**src/rtl/ch_acc_scheduler_pkg.sv**
```systemverilog
// Shared types and width helpers for the channel-accumulate scheduler.
package ch_acc_pkg;

  typedef enum logic [1:0] {
    IDLE = 2'd0,
    RUN  = 2'd1,
    OUT  = 2'd2
  } state_e;

  // Channel-select width: wide enough to hold IN_CH-1 plus one spare bit.
  function automatic int ch_w_f(input int in_ch);
    return $clog2(in_ch) + 1;
  endfunction

  // Accumulator width: lane width plus headroom for summing in_ch lanes.
  function automatic int acc_w_f(input int width, input int in_ch);
    return width + $clog2(in_ch) + 1;
  endfunction

endpackage

```
**src/rtl/ch_acc_scheduler_sel.sv**
```systemverilog
// Channel-slice selector: picks the PE_NUM*WIDTH slice of one input channel.
// A select value outside 0..IN_CH-1 yields all zeros.
module ch_acc_scheduler_sel #(
  parameter int WIDTH  = 30,
  parameter int IN_CH  = 3,
  parameter int PE_NUM = 2,
  parameter int CH_W   = 3
) (
  input  logic [IN_CH*PE_NUM*WIDTH-1:0] i_data,
  input  logic [CH_W-1:0]               i_sel,
  output logic [PE_NUM*WIDTH-1:0]       o_data
);

  // Mux the selected channel's lanes onto the output.
  always_comb begin
    o_data = '0;
    for (int c = 0; c < IN_CH; c++) begin
      if (i_sel == CH_W'(c)) begin
        o_data = i_data[c*PE_NUM*WIDTH +: PE_NUM*WIDTH];
      end
    end
  end

endmodule

```
**src/rtl/ch_acc_scheduler.sv**
```systemverilog
// Channel-accumulate scheduler: walks the selector across all IN_CH channels
// of one held input word, sums each PE lane over the channels and presents
// the per-lane sums downstream.
//
// Handshakes: an input word is taken on a rising edge where i_valid && o_ready;
// an output word is taken on a rising edge where o_valid && i_ready. o_valid
// and o_acc hold steady until taken. i_data is not registered, so upstream
// keeps it stable from acceptance until o_ready rises again.
module ch_acc_scheduler
  import ch_acc_pkg::*;
#(
  parameter int WIDTH  = 30,
  parameter int IN_CH  = 3,
  parameter int PE_NUM = 2,
  parameter int CH_W   = ch_w_f(IN_CH),
  parameter int ACC_W  = acc_w_f(WIDTH, IN_CH)
) (
  input  logic                          i_clk,
  input  logic                          i_rst,
  input  logic [IN_CH*PE_NUM*WIDTH-1:0] i_data,
  input  logic                          i_valid,
  output logic                          o_ready,
  output logic [CH_W-1:0]               o_ch_sel,
  output logic                          o_busy,
  output logic [PE_NUM*ACC_W-1:0]       o_acc,
  output logic                          o_valid,
  input  logic                          i_ready
);

  state_e                  state_q;
  logic [CH_W-1:0]         ch_q;
  logic [ACC_W-1:0]        acc_q [PE_NUM];
  logic [ACC_W-1:0]        acc_d [PE_NUM];
  logic [PE_NUM*WIDTH-1:0] sel_data;
  logic                    last_ch;

  assign last_ch = (ch_q == CH_W'(IN_CH - 1));

  ch_acc_scheduler_sel #(
    .WIDTH  (WIDTH),
    .IN_CH  (IN_CH),
    .PE_NUM (PE_NUM),
    .CH_W   (CH_W)
  ) u_sel (
    .i_data (i_data),
    .i_sel  (ch_q),
    .o_data (sel_data)
  );

  // Next lane sums: add the sign-extended lane of the selected channel.
  always_comb begin
    for (int p = 0; p < PE_NUM; p++) begin
      acc_d[p] = acc_q[p] + {{(ACC_W-WIDTH){sel_data[p*WIDTH+WIDTH-1]}},
                             sel_data[p*WIDTH +: WIDTH]};
    end
  end

  // Control FSM with channel counter and lane accumulators.
  always_ff @(posedge i_clk or posedge i_rst) begin
    if (i_rst) begin
      state_q <= IDLE;
      ch_q    <= '0;
      for (int p = 0; p < PE_NUM; p++) acc_q[p] <= '0;
    end else begin
      case (state_q)
        IDLE: begin
          if (i_valid) begin
            state_q <= RUN;
            ch_q    <= '0;
            for (int p = 0; p < PE_NUM; p++) acc_q[p] <= '0;
          end
        end
        RUN: begin
          for (int p = 0; p < PE_NUM; p++) acc_q[p] <= acc_d[p];
          if (last_ch) begin
            // Counter parks at 0 so the select reads 0 while results wait.
            ch_q    <= '0;
            state_q <= OUT;
          end else begin
            ch_q <= ch_q + CH_W'(1);
          end
        end
        OUT: begin
          if (i_ready) state_q <= IDLE;
        end
        default: begin
          state_q <= IDLE;
          ch_q    <= '0;
        end
      endcase
    end
  end

  // Status decodes straight from the state register.
  assign o_ready  = (state_q == IDLE);
  assign o_busy   = (state_q == RUN) || (state_q == OUT);
  assign o_valid  = (state_q == OUT);
  assign o_ch_sel = ch_q;

  for (genvar p = 0; p < PE_NUM; p++) begin : g_acc_out
    assign o_acc[p*ACC_W +: ACC_W] = acc_q[p];
  end

endmodule

```
**config.mk**
```make
export PLATFORM = asap7
export DESIGN_NAME = ch_acc_scheduler
export DESIGN_NICKNAME = d
export VERILOG_FILES = /design/src/rtl/ch_acc_scheduler_pkg.sv /design/src/rtl/ch_acc_scheduler_sel.sv /design/src/rtl/ch_acc_scheduler.sv
export SDC_FILE = /design/constraint.sdc
export NUM_CORES = 1
export LEC_CHECK = 0
export ABC_CLOCK_PERIOD_IN_PS = 810
export BUFFER_PORTS_ARGS = -buffer_cell BUFx4_ASAP7_75t_R
export CAP_MARGIN = 20
export CORE_MARGIN = 1
export CORE_UTILIZATION = 40
export CORNER = BC
export DETAILED_ROUTE_END_ITERATION = 16
export PLACE_DENSITY_LB_ADDON = 0.15
export SYNTH_ARGS = -nofsm -noshare
export SYNTH_HDL_FRONTEND = slang
export SYNTH_SLANG_ARGS = --single-unit
```
**constraint.sdc**
```tcl
# times in ps, capacitances in fF
create_clock -name i_clk -period 810 [get_ports i_clk]
set_input_delay 243 -clock i_clk [delete_from_list [all_inputs] [get_ports i_clk]]
set_output_delay 243 -clock i_clk [all_outputs]
set_load 2 [all_outputs]
```
==> results of run 1 <==
[path summary, 6_finish.rpt]
| kind | endpoint | startpoint |
|---|---|---|
| worst max-delay path | o_ch_sel[1] | o_ch_sel[1] |
| worst min-delay path | o_acc[65] | o_acc[65] |
| worst max register to register | o_acc[63] | o_ch_sel[1] |
| worst min register to register | o_acc[65] | o_acc[65] |
| max in group asynchronous | o_acc[2] | i_rst |
| min in group asynchronous | o_acc[21] | i_rst |
[registers in the layout (all words and copies together), names as in the netlist]
name and cells:
o_acc 66, o_ch_sel 3, state_q 2
[cell usage in the layout, fill, tap and decap left out, types with 18 or more instances in the layout]
cell	n
AND3x1	79
NAND3x1	18
BUFx4	264
XNOR2x2	60
AOI21x1	25
DFFASRHQNx1	71
AND2x2	114
AO21x1	169
AO22x1	25
AND4x1	18
OA21x2	45
TIEHIx1	71
XOR2x2	20
OAI21x1	66
NOR2x1	23
INVx1	96
NAND2x1	68
AO221x1	21
MAJx2	37
AO32x1	42
[routing by layer]
metal	up-vias	global-route usage, %	share of wire, %
M2	7064	25.93	39
M4	150	3.909	10
M5	0	2.719	3.7
M7	-	0	0
M1	4784	-	-
M3	743	22.48	47
M6	0	0	0
[area by class of cell]
cell class | count | area [um^2]
clock buffers | 10 | 1.152
repair buffers | 260 | 26.52
inverters | 99 | 4.418
flip-flops and latches | 71 | 26.91
tie cells | 71 | 3.106
fillers | 2001 | 179.2
well taps | 138 | 4.024
clock inverters | 6 | 0.5249
multi-input cells | 955 | 105.3
[metrics by stage]
step	hold WS (ps)	util [%]
global route	39.84	48.96
detailed placement	38.44	48.49
finish	38.38	48.96
floorplan	36.88	-
global placement	38.02	48.49
CTS	38.66	48.96
[critical path, stage by stage, from the launching register on]
cell	delay, ps
DFFASRHQNx1	134
INVx5	73
BUFx4	48
[kinds of logic (layout without fill, tap and decap cells)]
logic type | Yosys count | after routing | share of synthesized area (%)
flip-flops | 71 | 71 | 18.83
buffers and inverters | 176 | 375 | 7.539
other | 1 | 71 | 0.03060
AO/OA/AOI/OAI | 449 | 449 | 34.94
adder cells (fa/ha/maj) | 39 | 39 | 3.683
AND/OR/NAND/NOR | 379 | 379 | 25.02
XOR/XNOR | 88 | 88 | 9.956
==> summary.txt, run 1 <==
Cells and area
  • Fin cells: roughly 1,600
  • Layout cell share with drive strength beyond 1: 40.76%
  • Fin nets: 1,653
  • N_diodes: 0
  • Area Growth Syn to Fin: 20.28%
  • Final instance area: ~170 um^2

Clock tree
  • Reg clk slew, reported paths: 21 ps
  • Post-CTS Setup Repair Bufs: 0
  • CTS resizes: 0
  • Hold buffers post-CTS: 0
  • Num CTS Buffers: 9
  • CTS Buffer Depth: 2
  • Skew-Pair Late Insertion Delay: 51 ps
  • Clock sink count: 71
  • Root Buffer: BUFx4
  • CTS tree: built
  • Max H-tree Level: 3

Timing
  • Setup_tns: 0 ps
  • Final hold vios: 0
  • Max-slew violations: 0
  • Final WS setup: between 200 and 250 ps
  • Max Clock Skew: 4.034 ps
  • Period utilisation layout: 70.59%
  • Slew headroom: between 20 and 30%
  • Setup violators final: 0
  • RSZ-0062 raised after global routing: false
  • Slew @ Worst Pin: 225.6 ps
  • Crit path time final: 571.8 ps
  • Fmax: around 1.7 GHz

Hold path
  • Worst hold path cell count: 1
  • Min-Delay Path Class: reg2reg

Place
  • Post-place setup slack: 236.5 ps
  • Post-DP Area: 170.2 um^2
  • IO Port Bufs: around 260
  • Placed Cells: 1,594
  • Hpwl dp: 3.097 mm
  • Final weighted congestion in routability-driven placement: 0.5692

Logic synthesis
  • Synth top area cells: DFFASRHQNx1 (19%), AO21x1 (10%), AND2x2 (7.0%), XNOR2x2 (6.7%), OAI21x1 (5.4%)
  • Count leader, synth: AO21x1
  • Synth Register Bits: 71
  • Synth cell types: 48
  • Mapped cell area: 142.9 um^2
  • Seq/Total Area, Yosys: 18.83%
  • Syn Inst Count: 1,203
  • Syn_area_per_cell: ~0.12 um^2
  • Yosys warns: 1
  • Most common flop cell mapped by yosys: DFFASRHQNx1
  • Asr flop ratio synth: 100.0%
  • Synth cell count leaders: AO21x1 (169), AND2x2 (114), INVx1 (97)
  • Top cell type's share of synthesized area: 18.83%
  • Cell accounting for the most synthesized area: DFFASRHQNx1

Detailed routing
  • DRT antenna net count: 0
  • Wl on M2: 1.637 mm
  • # DRC: 0
  • DRT Wirelength: roughly 4.2 mm
  • Initial DRT Pass Iterations: 4
  • Routed wl M4: 426 um
  • Via count: 12,740
  • M3 routed WL: 1.950 mm
  • WL per Instance: around 2.6 um
  • Initial DRC Count: 349
  • Routed vias/inst: 7.914

Worst setup path
  • Startpoint Class: flop
  • Setup CP Type: reg2out
  • R2r setup slk: 257 ps
  • CP arrival: ~330 ps
  • CP max FO: 73
  • Crit. End Element: output pin
  • Worst Reg2Reg Path Length in Cells: 14
  • Required @ worst endpoint: approximately 570 ps

Job
  • Maximum capacitance violations: 0

Die
  • Chip Height: 20.90 um
  • Std cell rows: 69
  • Initial Utilization: 40.71%
  • Die W: 20.90 um
  • Core ar.: between 300 and 400 um^2
  • DIE AREA: approximately 440 um^2
  • Io pins: roughly 260

Run status
  • Outcome: finished, final reports clean

GRT
  • GR Util All Layers: 11.30%
  • Vias in the first global route: 11,760
  • Grt ovf: 0
  • Largest net degree at the start of global routing: a little over 100
  • Global-route wire length before repair: 6.264 mm
Power of run 1 is not shown: default switching activity piles up to over one toggle a cycle in this logic, so the estimate is an artifact.
==> run 2: changes to the inputs <==
--- a/config.mk
+++ b/config.mk
@@ -5,7 +5,7 @@
 export SDC_FILE = /design/constraint.sdc
 export NUM_CORES = 1
 export LEC_CHECK = 0
-export ABC_CLOCK_PERIOD_IN_PS = 810
+export ABC_CLOCK_PERIOD_IN_PS = 560
 export BUFFER_PORTS_ARGS = -buffer_cell BUFx4_ASAP7_75t_R
 export CAP_MARGIN = 20
 export CORE_MARGIN = 1
==> constraint.sdc (replaced) <==
# times in ps, capacitances in fF
create_clock -name i_clk -period 560 [get_ports i_clk]
set_input_delay 168 -clock i_clk [delete_from_list [all_inputs] [get_ports i_clk]]
set_output_delay 168 -clock i_clk [all_outputs]
set_load 2 [all_outputs]
==> run 2 against run 1 <==
Effect of this change: critical path depth up 13; clock-buffer cell count fell by 1; sequential cell count unchanged; critical endpoint is now o_acc[63].
==> summary.txt, run 2 (synthesized netlist as in run 1, its figures left out) <==
GRT
  • GR Util All Layers: 11.36% (was 11.30%)
  • Largest net degree at the start of global routing: 81 (was 103)
  • Vias in the first global route: 11,580 (was 11,760)
  • Grt ovf: 0 (unchanged)
  • Global-route wire length before repair: 6.281 mm (was 6.264 mm)

Hold path
  • Worst hold path cell count: 1 (unchanged)
  • Hold Crit Endpoint: o_acc[32] (was o_acc[65])
  • Hold Crit Start: o_acc[32] (was o_acc[65])
  • Min-Delay Path Class: reg2reg (unchanged)

Die
  • Die W: 20.90 um (unchanged)
  • DIE AREA: 436.9 um^2 (unchanged)
  • Io pins: 256 (unchanged)
  • Core ar.: 351.1 um^2 (unchanged)
  • Chip Height: 20.90 um (unchanged)
  • Std cell rows: 69 (unchanged)
  • Initial Utilization: 40.71% (unchanged)

Place
  • IO Port Bufs: 255 (unchanged)
  • Hpwl dp: 3.171 mm (was 3.097 mm)
  • Placed Cells: 1,601 (was 1,594)
  • Final weighted congestion in routability-driven placement: 0.5800 (was 0.5692)

Timing
  • Slew @ Worst Pin: 215.7 ps (was 225.6 ps)
  • Final hold vios: 0 (unchanged)
  • Max Clock Skew: 3.443 ps (was 4.034 ps)
  • RSZ-0062 raised after global routing: false (unchanged)
  • Max-slew violations: 0 (unchanged)
  • Setup_tns: 0 ps (unchanged)
  • Fmax: 2.125 GHz
  • Slew headroom: 32.59% (was 29.51%)
  • Setup violators final: 0 (unchanged)
  • Crit path time final: between 400 and 500 ps
  • Period utilisation layout: a little over four fifths

Clock tree
  • Num CTS Buffers: 9 (unchanged)
  • CTS resizes: 0 (unchanged)
  • Skew-Pair Late Insertion Delay: 51 ps (about the same)
  • Clock sink count: 71 (unchanged)
  • Post-CTS Setup Repair Bufs: 0 (unchanged)
  • Max H-tree Level: 3 (unchanged)
  • Reg clk slew, reported paths: 21 ps (about the same)
  • Root Buffer: BUFx4 (unchanged)
  • CTS tree: built (unchanged)
  • Hold buffers post-CTS: 0 (unchanged)
  • CTS Buffer Depth: 2 (unchanged)

Worst setup path
  • Worst Reg2Reg Path Length in Cells: 15 (was 14)
  • Startpoint Class: flop (unchanged)
  • RR Endpoint: o_acc[63] (unchanged)
  • CP max FO: 55 (was 73)
  • Required @ worst endpoint: 597 ps (was 567 ps)
  • Crit. End Element: flop (was output pin)
  • Setup CP Type: reg2reg (was reg2out)
  • CP arrival: 508 ps (was 329 ps)
  • Worst reg2reg path startpoint: o_ch_sel[1] (unchanged)
  • R2r setup slk: 89 ps (was 257 ps)

Cells and area
  • Area Growth Syn to Fin: 20.79% (was 20.28%)
  • N_diodes: 0 (unchanged)
  • Most frequent cells in the layout: BUFx4 (264), AO21x1 (169), AND2x2 (114) (unchanged)
  • Layout filler cell count: 2,018 (was 2,001)
  • Area occupied by registers: 26.91 um^2 (unchanged)
  • Max reg flops: 66 (unchanged)
  • Fin cells: 1,617 (was 1,610)
  • Layout cell share with drive strength beyond 1: 41.04% (was 40.76%)
  • Most common cell after layout, fill and taps aside: BUFx4 (unchanged)
  • Footprint of the multi-input gates: 105.3 um^2 (unchanged)
  • Fin nets: 1,660 (was 1,653)

Detailed routing
  • Initial DRC Count: 298 (was 349)
  • Initial DRT Pass Iterations: 4 (unchanged)
  • Routed vias/inst: 7.864 (was 7.914)
  • # DRC: 0 (unchanged)
  • M3 routed WL: 1.946 mm (was 1.950 mm)
  • DRT antenna net count: 0 (unchanged)
  • DRT Wirelength: 4.163 mm (was 4.168 mm)
  • Routed wl M4: 431 um (was 426 um)
  • Wl on M2: 1.637 mm (unchanged)
  • Via count: 12,720 (was 12,740)
  • WL per Instance: 2.575 um (was 2.589 um)

Run status
  • Outcome: finished, final reports clean (unchanged)

Job
  • Maximum capacitance violations: 0 (unchanged)
## run 2: changes by cell type in the layout (fill, tap and decap cells not counted), sizes merged
| cell | previous run | this run |
|---|---|---|
| BUF | 270 | 276 |
| CKINVDC | 0 | 1 |
## run 2: critical path, cell delays in order, from the launching register on
cell and delay [ps]:
DFFASRHQNx1 68, BUFx3 49, AND2x2 35, AO21x1 15
AO32x1 32, FAx1 32, OA31x2 32, AO221x1 25
AND3x1 29, OR3x1 20, NAND3x1 10, AO21x2 22
AO21x1 17, XNOR2x2 20, OA21x2 18, OAI21x1 9
## run 2: cell type report
| type | count | area share, % |
|---|---|---|
| clock buffer | 9 | 0.5320 |
| clock inverter | 7 | 0.5067 |
| inverter | 99 | 2.559 |
| multi-input combinational | 955 | 60.97 |
| sequential | 71 | 15.59 |
| tap | 138 | 2.331 |
| tie | 71 | 1.799 |
| timing repair buffer | 267 | 15.72 |
## run 2: stage by stage
step | cell area [um^2] | worst slack [ps] | utilization (%) | hold slack [ps]
floorplan | 146.0 | 93.48 | - | 36.88
global placement | 170.8 | 64.85 | 48.66 | 38.04
detailed placement | 170.8 | 61.92 | 48.66 | 38.25
CTS | 172.6 | 96.85 | 49.17 | 38.36
global route | 172.6 | 78.86 | 49.17 | 39.87
finish | 172.6 | 89.36 | 49.17 | 38.15
## run 2: metal layers
metal	part of all wire, %	global-route usage [%]	vias up
M1	-	-	4797
M2	39	26.30	6991
M3	47	22.28	777
M4	10	3.989	147
M5	3.5	2.831	2
M6	0	0	2
M7	0	0	-
## run 2: worst max-delay path by stage
stage	cells after the start	to	startpoint	slack [ps]
floorplan	15	o_acc[32]	i_data[0]	93
global placement	15	o_acc[63]	i_data[31]	65
detailed placement	15	o_acc[63]	i_data[30]	62
CTS	15	o_acc[63]	o_ch_sel[1]	97
global route	15	o_acc[63]	o_ch_sel[1]	79
finish	15	o_acc[63]	o_ch_sel[1]	89
Power of run 2 is left out for the same reason.
==> run 3: changes to the inputs <==
--- a/config.mk
+++ b/config.mk
@@ -5,7 +5,8 @@
 export SDC_FILE = /design/constraint.sdc
 export NUM_CORES = 1
 export LEC_CHECK = 0
-export ABC_CLOCK_PERIOD_IN_PS = 560
+export ABC_AREA = 1
+export ABC_CLOCK_PERIOD_IN_PS = 440
 export BUFFER_PORTS_ARGS = -buffer_cell BUFx4_ASAP7_75t_R
 export CAP_MARGIN = 20
 export CORE_MARGIN = 1
==> constraint.sdc (replaced) <==
# times in ps, capacitances in fF
create_clock -name i_clk -period 440 [get_ports i_clk]
set_input_delay 132 -clock i_clk [delete_from_list [all_inputs] [get_ports i_clk]]
set_output_delay 132 -clock i_clk [all_outputs]
set_load 2 [all_outputs]
==> run 3 against run 2 <==
Effect of this change: design area increased by 23%; non-clock buffer count increased by 11; clock skew increased by 0.80 ps; via count increased by 18%; die area increased by 23%; worst hold slack improved by 2.6 ps; clock-buffer cell count increased by 5; critical path type unchanged; largest cell class unchanged.
==> summary.txt, run 3 <==
Die
  • Die W: 23.17 um (was 20.90 um)
  • DIE AREA: 537.0 um^2 (was 436.9 um^2)
  • Core ar.: 444.7 um^2 (was 351.1 um^2)
  • Io pins: 256 (unchanged)
  • Chip Height: 23.17 um (was 20.90 um)
  • Initial Utilization: 40.33% (was 40.71%)
  • Std cell rows: 78 (was 69)

Cells and area
  • Final Util: 47.91% (was 49.17%)
  • Final instance area: 213.1 um^2 (was 172.6 um^2)
  • Area Growth Syn to Fin: 18.81% (was 20.79%)
  • Max reg flops: 66 (unchanged)
  • Layout filler cell count: 2,597 (was 2,018)
  • N_diodes: 0 (unchanged)
  • Fin nets: 2,189 (was 1,660)
  • Most frequent cells in the layout: INVx1 (363), NAND2x1 (298), BUFx4 (264) (was BUFx4 (264), AO21x1 (169), AND2x2 (114))
  • Most common cell after layout, fill and taps aside: INVx1 (was BUFx4)
  • Layout cell share with drive strength beyond 1: 23.17% (was 41.04%)

Job
  • Maximum capacitance violations: 0 (unchanged)

Place
  • Final weighted congestion in routability-driven placement: 0.5907 (was 0.5800)
  • Post-DP Area: 211.1 um^2 (was 170.8 um^2)
  • Hpwl dp: 4.367 mm (was 3.171 mm)
  • IO Port Bufs: 255 (unchanged)

GRT
  • Largest net degree at the start of global routing: 72 (was 81)
  • Grt ovf: 0 (unchanged)
  • Global-route wire length before repair: 7.805 mm (was 6.281 mm)
  • GR Util All Layers: 11.76% (was 11.36%)
  • Vias in the first global route: 14,390 (was 11,580)

Worst setup path
  • CP arrival: 426 ps (was 508 ps)
  • R2r setup slk: 51 ps (was 89 ps)
  • Worst Reg2Reg Path Length in Cells: 15 (unchanged)
  • Setup CP Type: reg2reg (unchanged)
  • Crit. End Element: flop (unchanged)
  • Required @ worst endpoint: 478 ps (was 597 ps)
  • RR Endpoint: o_acc[54] (was o_acc[63])
  • Worst reg2reg path startpoint: o_ch_sel[2] (was o_ch_sel[1])
  • CP max FO: 27 (was 55)
  • Startpoint Class: flop (unchanged)

Timing
  • Slew @ Worst Pin: 142.8 ps (was 215.7 ps)
  • Final hold vios: 0 (unchanged)
  • Setup violators final: 0 (unchanged)
  • Slew headroom: 55.38% (was 32.59%)
  • Max-slew violations: 0 (unchanged)
  • Fmax: 2.573 GHz (was 2.125 GHz)
  • Setup_tns: 0 ps (unchanged)
  • Period utilisation layout: 88.35% (was 84.04%)
  • RSZ-0062 raised after global routing: false (unchanged)
  • Crit path time final: 388.7 ps (was 470.6 ps)
  • Max Clock Skew: 4.242 ps (was 3.443 ps)

Detailed routing
  • Via count: 14,980 (was 12,720)
  • Initial DRT Pass Iterations: 3 (was 4)
  • WL per Instance: 2.406 um (was 2.575 um)
  • # DRC: 0 (unchanged)
  • Routed vias/inst: 6.926 (was 7.864)
  • DRT antenna net count: 0 (unchanged)
  • Initial DRC Count: 201 (was 298)
  • DRT Wirelength: 5.205 mm (was 4.163 mm)

Clock tree
  • Root Buffer: BUFx4 (unchanged)
  • CTS Buffer Depth: 2 (unchanged)
  • CTS resizes: 0 (unchanged)
  • Hold buffers post-CTS: 0 (unchanged)
  • Max H-tree Level: 3 (unchanged)
  • CTS tree: built (unchanged)
  • Skew-Pair Late Insertion Delay: 51 ps (about the same)
  • Post-CTS Setup Repair Bufs: 0 (unchanged)
  • Reg clk slew, reported paths: 20 ps (was 21 ps)
  • Num CTS Buffers: 9 (unchanged)
  • Clock sink count: 71 (unchanged)

Logic synthesis
  • Mapped cell area: 179.3 um^2 (was 142.9 um^2)
  • Synth Register Bits: 71 (unchanged)
  • Yosys warns: 1 (unchanged)
  • Cell accounting for the most synthesized area: OAI21x1 (was DFFASRHQNx1)
  • Synth top area cells: OAI21x1 (15%), DFFASRHQNx1 (15%), NAND2x1 (15%), AOI21x1 (11%), INVx1 (8.9%) (was DFFASRHQNx1 (19%), AO21x1 (10%), AND2x2 (7.0%), XNOR2x2 (6.7%), OAI21x1 (5.4%))
  • Synth cell types: 35 (was 48)
  • Syn Inst Count: 1,696 (was 1,203)
  • Asr flop ratio synth: 100.0% (unchanged)
  • Most common flop cell mapped by yosys: DFFASRHQNx1 (unchanged)
  • Top cell type's share of synthesized area: 15.09% (was 18.83%)
  • Syn_area_per_cell: 0.1057 um^2 (was 0.1188 um^2)
  • Count leader, synth: INVx1 (was AO21x1)
  • Seq/Total Area, Yosys: 15.01% (was 18.83%)
  • Synth cell count leaders: INVx1 (365), NAND2x1 (298), OAI21x1 (232) (was AO21x1 (169), AND2x2 (114), INVx1 (97))

Hold path
  • Hold Crit Endpoint: o_acc[18] (was o_acc[32])
  • Min-Delay Path Class: reg2reg (unchanged)
  • Worst hold path cell count: 1 (unchanged)
  • Hold Crit Start: o_acc[18] (was o_acc[32])

Run status
  • Outcome: finished, final reports clean (unchanged)
run 3: logic make-up after synthesis:
family,count (synthesis),share of synthesized area [%]
simple gates,611,32.70
compound gates,497,32.09
flops,71,15.01
fa+ha+maj,4,0.3740
other cells,1,0.02439
buf+inv,418,11.40
xor+xnor,94,8.407
run 3: per-layer routing:
layer / share of wire [%] / GRT usage, % / wire length, um / vias up
M1: - / - / - / 5871
M2: 35 / 24.25 / 1824 / 8143
M3: 53 / 26.45 / 2751 / 757
M4: 6.8 / 2.227 / 356 / 211
M5: 5.2 / 3.767 / 273 / 0
M6: 0 / 0 / 0 / 0
M7: 0 / 0 / 0 / -
run 3: worst max-delay path, cell delays in order, from the launching register on:
cell	delay, ps
DFFASRHQNx1	74
NAND2x2	25
BUFx3	53
NOR3x1	21
OAI21x1	19
XOR2x2	31
INVx1	17
NOR2x1	20
NAND2x1	20
NOR2x1	13
INVx1	10
NOR2x1	12
OAI21x1	12
NAND2x1	10
AND2x2	17
OAI21x1	8
run 3: through the flow:
step                      std cells  worst slack, ps  hold WS [ps]
final                          2163            51.27         40.77
after CTS                      2163            55.20         40.36
after floorplan                1766            84.91         37.85
after detailed placement       2148            52.19         40.14
after global routing           2163            36.32         41.75
after global placement         2148            54.39         39.37
run 3: worst max path at each step:
stage | end | cells past startpoint | start
CTS | o_acc[54] | 15 | o_ch_sel[2]
floorplan | o_acc[65] | 13 | i_data[150]
global placement | o_acc[65] | 14 | i_data[150]
detailed placement | o_acc[49] | 13 | i_data[150]
global route | o_acc[54] | 15 | o_ch_sel[2]
finish | o_acc[54] | 15 | o_ch_sel[2]
run 3: final cells by class:
cell class                      count  area, um^2  area share (%)
Inverter                          366       16.05           7.534
Tap cell                          156       4.549           2.135
Tie cell                           71       3.106           1.458
Clock buffer                       14       1.925          0.9033
Timing Repair Buffer              278       28.39           13.32
Multi-Input combinational cell   1206       132.1           61.98
Clock inverter                      1     0.07290         0.03422
Sequential cell                    71       26.91           12.63
Power of run 3 is left out for the same reason.
